**src/rtl/microcode_unit.sv**
```systemverilog
// Microcode sequencer: walks the uop buffer from BOOT_ADDR (or a start request),
// decodes two slots per row and issues them as a registered dual-issue bundle.
module microcode_unit #(
    parameter int UOP_BUF_SIZE           = 128,
    parameter int UOP_BUF_WIDTH          = 72,
    parameter int MAX_PREDICT_DEPTH_BITS = 2,
    parameter int BOOT_ADDR              = 0,
    localparam int AW = $clog2(UOP_BUF_SIZE),
    localparam int TW = MAX_PREDICT_DEPTH_BITS
) (
    input  logic                     clk,
    input  logic                     reset,
    output logic [AW-1:0]            uop_addr,
    input  logic [UOP_BUF_WIDTH-1:0] uop,
    input  logic                     start,
    input  logic [AW-1:0]            start_addr,
    input  logic                     out_ready,
    output logic                     out_valid0,
    output logic                     out_valid1,
    output logic [31:0]              out_instr0,
    output logic [31:0]              out_instr1,
    output logic [TW-1:0]            out_tag0,
    output logic [TW-1:0]            out_tag1,
    output logic                     out_spec0,
    output logic                     out_spec1,
    output logic                     busy,
    output logic                     done
);

    localparam int SW = 32 + TW + 2;

    typedef enum logic {RUN, IDLE} state_t;

    state_t        state, state_n;
    logic [AW-1:0] pc, pc_n;
    logic          valid0_n, valid1_n, spec0_n, spec1_n, busy_n, done_n;
    logic [31:0]   instr0_n, instr1_n;
    logic [TW-1:0] tag0_n, tag1_n;

    logic [SW-1:0] slot0, slot1;
    logic [31:0]   s0_instr, s1_instr;
    logic [TW-1:0] s0_tag, s1_tag;
    logic          s0_spec, s1_spec, s0_valid, s1_valid;
    logic          s0_end, s1_end, end_hit;

    assign slot0    = uop[UOP_BUF_WIDTH-1 -: SW];
    assign slot1    = uop[SW-1:0];
    assign s0_instr = slot0[SW-1 -: 32];
    assign s1_instr = slot1[SW-1 -: 32];
    assign s0_tag   = slot0[TW+1:2];
    assign s1_tag   = slot1[TW+1:2];
    assign s0_spec  = slot0[1];
    assign s1_spec  = slot1[1];
    assign s0_valid = slot0[0];
    assign s1_valid = slot1[0];

    // An END in slot 0 also kills the younger slot 1 of the same row.
    assign s0_end   = s0_valid && (s0_instr == '0);
    assign s1_end   = s1_valid && (s1_instr == '0);
    assign end_hit  = s0_end || s1_end;

    assign uop_addr = pc;

    always_comb begin
        state_n  = state;
        pc_n     = pc;
        valid0_n = out_valid0;
        valid1_n = out_valid1;
        instr0_n = out_instr0;
        instr1_n = out_instr1;
        tag0_n   = out_tag0;
        tag1_n   = out_tag1;
        spec0_n  = out_spec0;
        spec1_n  = out_spec1;
        busy_n   = busy;
        done_n   = 1'b0;

        if (start) begin
            pc_n     = start_addr;
            state_n  = RUN;
            valid0_n = 1'b0;
            valid1_n = 1'b0;
            busy_n   = 1'b1;
        end else if (state == RUN) begin
            busy_n = 1'b1;
            if (out_ready) begin
                valid0_n = s0_valid && !s0_end;
                valid1_n = s1_valid && !s1_end && !s0_end;
                instr0_n = s0_instr;
                instr1_n = s1_instr;
                tag0_n   = s0_tag;
                tag1_n   = s1_tag;
                spec0_n  = s0_spec;
                spec1_n  = s1_spec;
                if (end_hit) begin
                    state_n = IDLE;
                    done_n  = 1'b1;
                    busy_n  = 1'b0;
                end else if (pc == AW'(UOP_BUF_SIZE - 1)) begin
                    pc_n = '0;
                end else begin
                    pc_n = pc + 1'b1;
                end
            end
        end else begin
            valid0_n = 1'b0;
            valid1_n = 1'b0;
            busy_n   = 1'b0;
        end
    end

    always_ff @(posedge clk or negedge reset) begin
        if (!reset) begin
            state      <= RUN;
            pc         <= AW'(BOOT_ADDR);
            out_valid0 <= 1'b0;
            out_valid1 <= 1'b0;
            out_instr0 <= '0;
            out_instr1 <= '0;
            out_tag0   <= '0;
            out_tag1   <= '0;
            out_spec0  <= 1'b0;
            out_spec1  <= 1'b0;
            busy       <= 1'b0;
            done       <= 1'b0;
        end else begin
            state      <= state_n;
            pc         <= pc_n;
            out_valid0 <= valid0_n;
            out_valid1 <= valid1_n;
            out_instr0 <= instr0_n;
            out_instr1 <= instr1_n;
            out_tag0   <= tag0_n;
            out_tag1   <= tag1_n;
            out_spec0  <= spec0_n;
            out_spec1  <= spec1_n;
            busy       <= busy_n;
            done       <= done_n;
        end
    end

endmodule

```
**config.mk**
```make
export PLATFORM = asap7
export DESIGN_NAME = microcode_unit
export DESIGN_NICKNAME = d
export VERILOG_FILES = /design/src/rtl/microcode_unit.sv
export SDC_FILE = /design/constraint.sdc
export NUM_CORES = 1
export LEC_CHECK = 0
export BUFFER_PORTS_ARGS = -buffer_cell BUFx2_ASAP7_75t_R
export CORE_MARGIN = 1
export CORE_UTILIZATION = 55
export CORNER = BC
export CTS_CLUSTER_DIAMETER = 25
export CTS_CLUSTER_SIZE = 14
export DETAILED_ROUTE_END_ITERATION = 10
export GPL_ROUTABILITY_DRIVEN = 1
export GPL_TIMING_DRIVEN = 0
export PLACE_DENSITY_LB_ADDON = 0.1
export SLEW_MARGIN = 10
export SYNTH_ARGS = -nofsm -noshare
export SYNTH_HDL_FRONTEND = slang
export SYNTH_SLANG_ARGS = --single-unit
```
**constraint.sdc**
```tcl
# times in ps, capacitances in fF
create_clock -name clk -period 290 [get_ports clk]
set_input_delay 14.5 -clock clk [delete_from_list [all_inputs] [get_ports clk]]
set_output_delay 14.5 -clock clk [all_outputs]
set_load 1 [all_outputs]
```
# Yosys cells after proc, flatten, opt, wreduce, memory -nomap -nowiden
# Index checks and enable logic that the tools add are counted.
[totals]
regBits = 82
inputBits = 83
[classes]
addsub = 1
n_eq_ne = 3
n_mux = 21
bitwise_logic = 2
reduce_logical = 14
[op_table]
columns = ["cell", "n"]
rows = [
  ["$logic_not A32 Y1", 2],
  ["$mux W7", 5],
  ["$mux W1", 16],
  ["$add A7 B1 Y7 const B", 1],
  ["$eq A7 B7 Y1 const B", 1],
  ["$reduce_and A3 Y1", 2],
  ["$logic_and A1 B1 Y1", 5],
  ["$ne A2 B2 Y1 const B", 2],
  ["$reduce_bool A3 Y1", 1],
  ["$logic_not A1 Y1", 2],
  ["$not A1 Y1", 2],
  ["$reduce_bool A2 Y1", 1],
  ["$logic_or A1 B1 Y1", 1],
]

# Depth between registers and ports, before layout
[depth]
ltp_word = 8
ltp_mapped = 6
depth_no_buf = 6

# Least setup slack after synthesis
# Ideal clock, no wire load.
[synth_path]
kind = "input-to-reg"
startpoint = "input uop[53]"
endpoint = "register pc[1], in the netlist uop_addr[1]"
t_arrival_ps = 187.8
required_ps = 284.1
slack_ps = 96.3
stages = 6
n_path_buf = 0
path_cell_list = "OR4x1 -> OR5x1 -> OR5x1 -> OA211x2 -> AO21x1 -> OA211x2"
[synth_between]
elab_chain_len = 5
[synth_rtl]
columns = ["item", "line", "source"]
rows = [
  ["start, declared", "14", "input logic [UOP_BUF_WIDTH-1:0] uop,"],
  ["$logic_not A32 Y1", "58", "assign s0_end = s0_valid && (s0_instr == '0);"],
  ["$logic_and A1 B1 Y1", "58", ""],
  ["$logic_or A1 B1 Y1", "60", "assign end_hit = s0_end || s1_end;"],
  ["$ne A2 B2 Y1 (no source line)", "-", ""],
  ["$reduce_and A3 Y1 (no source line)", "-", ""],
  ["end signal, assigned", "115", "pc <= AW'(BOOT_ADDR);"],
  ["end signal, assigned", "128", "pc <= pc_n;"],
  ["end, declared", "35", "logic [AW-1:0] pc, pc_n;"],
]
# No other way between the ends.
# A chain may end at the register's enable or synchronous reset.

# Final worst setup path
[layout_path]
startpoint = "input uop[33]"
endpoint = "register pc[4], in the netlist uop_addr[4]"
[layout_between]
elab_chain_len = 5
[layout_rtl]
columns = ["item", "line", "source"]
rows = [
  ["$logic_not A32 Y1", "59", "assign s1_end = s1_valid && (s1_instr == '0);"],
  ["$logic_and A1 B1 Y1", "59", ""],
  ["$logic_or A1 B1 Y1", "60", ""],
  ["$ne A2 B2 Y1 (no source line)", "-", ""],
  ["$reduce_and A3 Y1 (no source line)", "-", ""],
]
# No other way between the ends.

==> flow_summary.ini <==
[outcome]
status = finished clean

[sta]
fmax_mhz = 4970
setup_viol = 0
tns_ps = 0
finClkSkew_ps = 3.69
min_period_ps = 201
rsz0062_at_grt = false
layout_setup_ws_ps = 88.6
max_slew_margin_pct = 79.7
hold_violations = 0
post-route-period-util_pct = 69.4
tightestPinTransition_ps = 65.1
slew_viol_final = 0

[global_route]
grt_pass1_vias = 4930
grt.total_usage_pct = 12.3
gr-total-overflow = 0
grt_pass1_wl_um = 2340
grt_max_degree = 83

[die]
dieArea_um2 = 146
ios = 164
rows = 37
die_y_um = 12.1
start_util_pct = 55.6
core_area_um2 = 100
fp.dieW_um = 12.1

[critical_path]
critical_path_arrival_ps = 236
crit_type = in -> reg
reg2reg_slack_ps = 114
crit_path_end_kind = flop
startpoint_type = input pin
cp.required_ps = 325
cp_max_fo = 10

[yosys]
synth_compound_area_share_pct = 15.8
synth_comb_area_leader = simple AND/OR/NAND/NOR gates
ys_warn_count = 1
yosys.area_share.adder_pct = 0
synth_seq_area_share_pct = 55.7
synth_area_um2 = 55.8
synth_area_per_cell_um2 = 0.141
synth_top_area_share_pct = 55.7
synth_top_area_cell = DFFASRHQNx1
ys_types = 23
syn_inst = 395
synth_xor_area_share_pct = 0.313
yosys-top-cells-area = DFFASRHQNx1 (56%), AND2x2 (12%), AO21x1 (11%)
synth_seq_cells = 82
synthSimpleGateAreaFrac_pct = 19.2

[placement]
place_inst = 712
place_ws_ps = 70.2
routabilityCongestion = 0.567
hpwl_um = 995
io_buffers = 162

[drt]
dr.first_iter.drc_count = 137
avgRoutedWirePerCell_um = 1.84
viasPerCell = 6.11
firstDrtPassIters = 3
drcViolationCount = 0
vias = 5434
antenna_left = 0
wirelength_um = 1640

[clock_network]
post-cts-setup-buffer-count = 0
clock-sinks = 82
cts_tree = done
cts_inserted_buffers = 9
clk_path_buf_depth = 2
cts_root_buffer = BUFx2
clkTransAtPathRegs_ps = 29
clock_latency_ps = 48
ctsHtreeMaxLevel = 3

[cells_and_area]
fin_nets = 894
final_cells = 889
num_antenna_cells = 0
drive_gt1_share_pct = 54.8
area_growth_pct = 56.1
fill_cells = 406

[power_and_ir_drop]
p_leak_uw = 0.0419
powerDensity_nw_per_um2 = 11400
peakVddDrop_mv = 4.77

[run]
cap_violations = 0

[worst_hold_path]
hp-class = in -> reg
-- cell usage in the layout, fill, tap and decap left out, types with 4 or more instances in the layout --
master       synthesis  final
AND2x2              76     76
AO21x1              73     73
BUFx2               17    350
DFFASRHQNx1         82     82
INVx1               86     86
NAND2x1              7      7
OA21x2               5      5
OR3x1                4      4
OR4x1               12     12
OR5x1                9      9
TIEHIx1              1     82
-- flip-flops by register name (all words and copies together), names as in the netlist --
register and count:
out_valid0 1, busy 1, out_instr0 32, out_instr1 32
out_tag0 2, out_spec0 1, done 1, out_spec1 1
out_valid1 1, out_tag1 2, uop_addr 7, state 1
-- metal layers --
metal  wire, µm  track usage [%]  vias up  share of wire (%)
M3          818             24.1      537                 50
M7            0                0        -                  0
M6            2                0        0               0.12
M4          211             3.97      118                 13
M5          109             6.04        2                6.7
M1            -                -     1991                  -
M2          496             27.1     2786                 30
-- kinds of logic (layout without fill, tap and decap cells) --
logic type | count (synthesis) | in the layout
AND/OR/NAND/NOR | 117 | 117
buffers and inverters | 103 | 442
AO/OA/AOI/OAI | 91 | 91
flip-flops | 82 | 82
other | 1 | 82
XOR/XNOR | 1 | 1
-- metrics by stage --
stage | hold slack (ps) | area, µm² | util [%] | total power [µW]
floorplan | -2.40 | 59.4 | - | 571
global placement | 29.8 | 73.3 | 73.1 | 682
detailed placement | 30.0 | 73.3 | 73.1 | 685
CTS | 0.0394 | 82.4 | 82.1 | 962
global route | -0.526 | 87.1 | 86.8 | 1020
finish | 1.90 | 87.1 | 86.8 | 991
-- synth_stat cells (all sizes together) --
cell and number:
OAI22 1, AO22 1, OR4 13, OR2 3, BUF 17, XNOR2 1, AOI21 2, OR3 4
OA21 5, AND3 2, AO21 73, TIEHI 1, DFFASRHQN 82, INV 86, NAND2 7, AO31 2
OA221 1, AND2 76, NOR2 3, OA211 3, OR5 9, OAI21 3
-- layout make-up --
cell class / count / area (µm²) / share of cell area (%)
multi-input combinational: 209 / 19.7 / 22.6
sequential: 82 / 31.1 / 35.7
clock buffer: 14 / 1.44 / 1.66
buffer: 17 / 1.24 / 1.42
tie: 82 / 3.59 / 4.12
clock inverter: 1 / 0.0729 / 0.0837
timing repair buffer: 324 / 24.1 / 27.7
tap: 74 / 2.16 / 2.48
inverter: 86 / 3.76 / 4.32
-- critical path, stage by stage --
cell and delay (ps):
BUFx2 11, BUFx2 13, BUFx2 14, OR4x1 27
OR5x1 36, OR4x1 31, OAI21x1 33, OA21x2 26
AO22x1 16, BUFx2 13
-- path summary, 6_finish.rpt --
check,start,endpoint,depth (start not counted)
max,uop[33],uop_addr[4]$_DFFE_PN0P_,10
min,uop[27],out_instr1[23]$_DFFE_PN0P_,4
max reg2reg,state$_DFF_PN0_,out_instr1[27]$_DFFE_PN0P_,4
min reg2reg,out_instr0[17]$_DFFE_PN0P_,out_instr0[17]$_DFFE_PN0P_,2
max in group asynchronous,reset,out_valid1$_DFFE_PN0P_,6
min in group asynchronous,reset,out_instr0[9]$_DFFE_PN0P_,5
-- where the power goes --
part           internal [µW]  switching, µW
registers                397           21.5
logic                    172            145
clock network            114            142
-- timing repair --
action                    4_1_cts  5_1_grt
hold buffers                  104       56
resized for setup               0        0
hold endpoints to repair       81       99
Note: power is estimated with default switching activity, not from simulation.
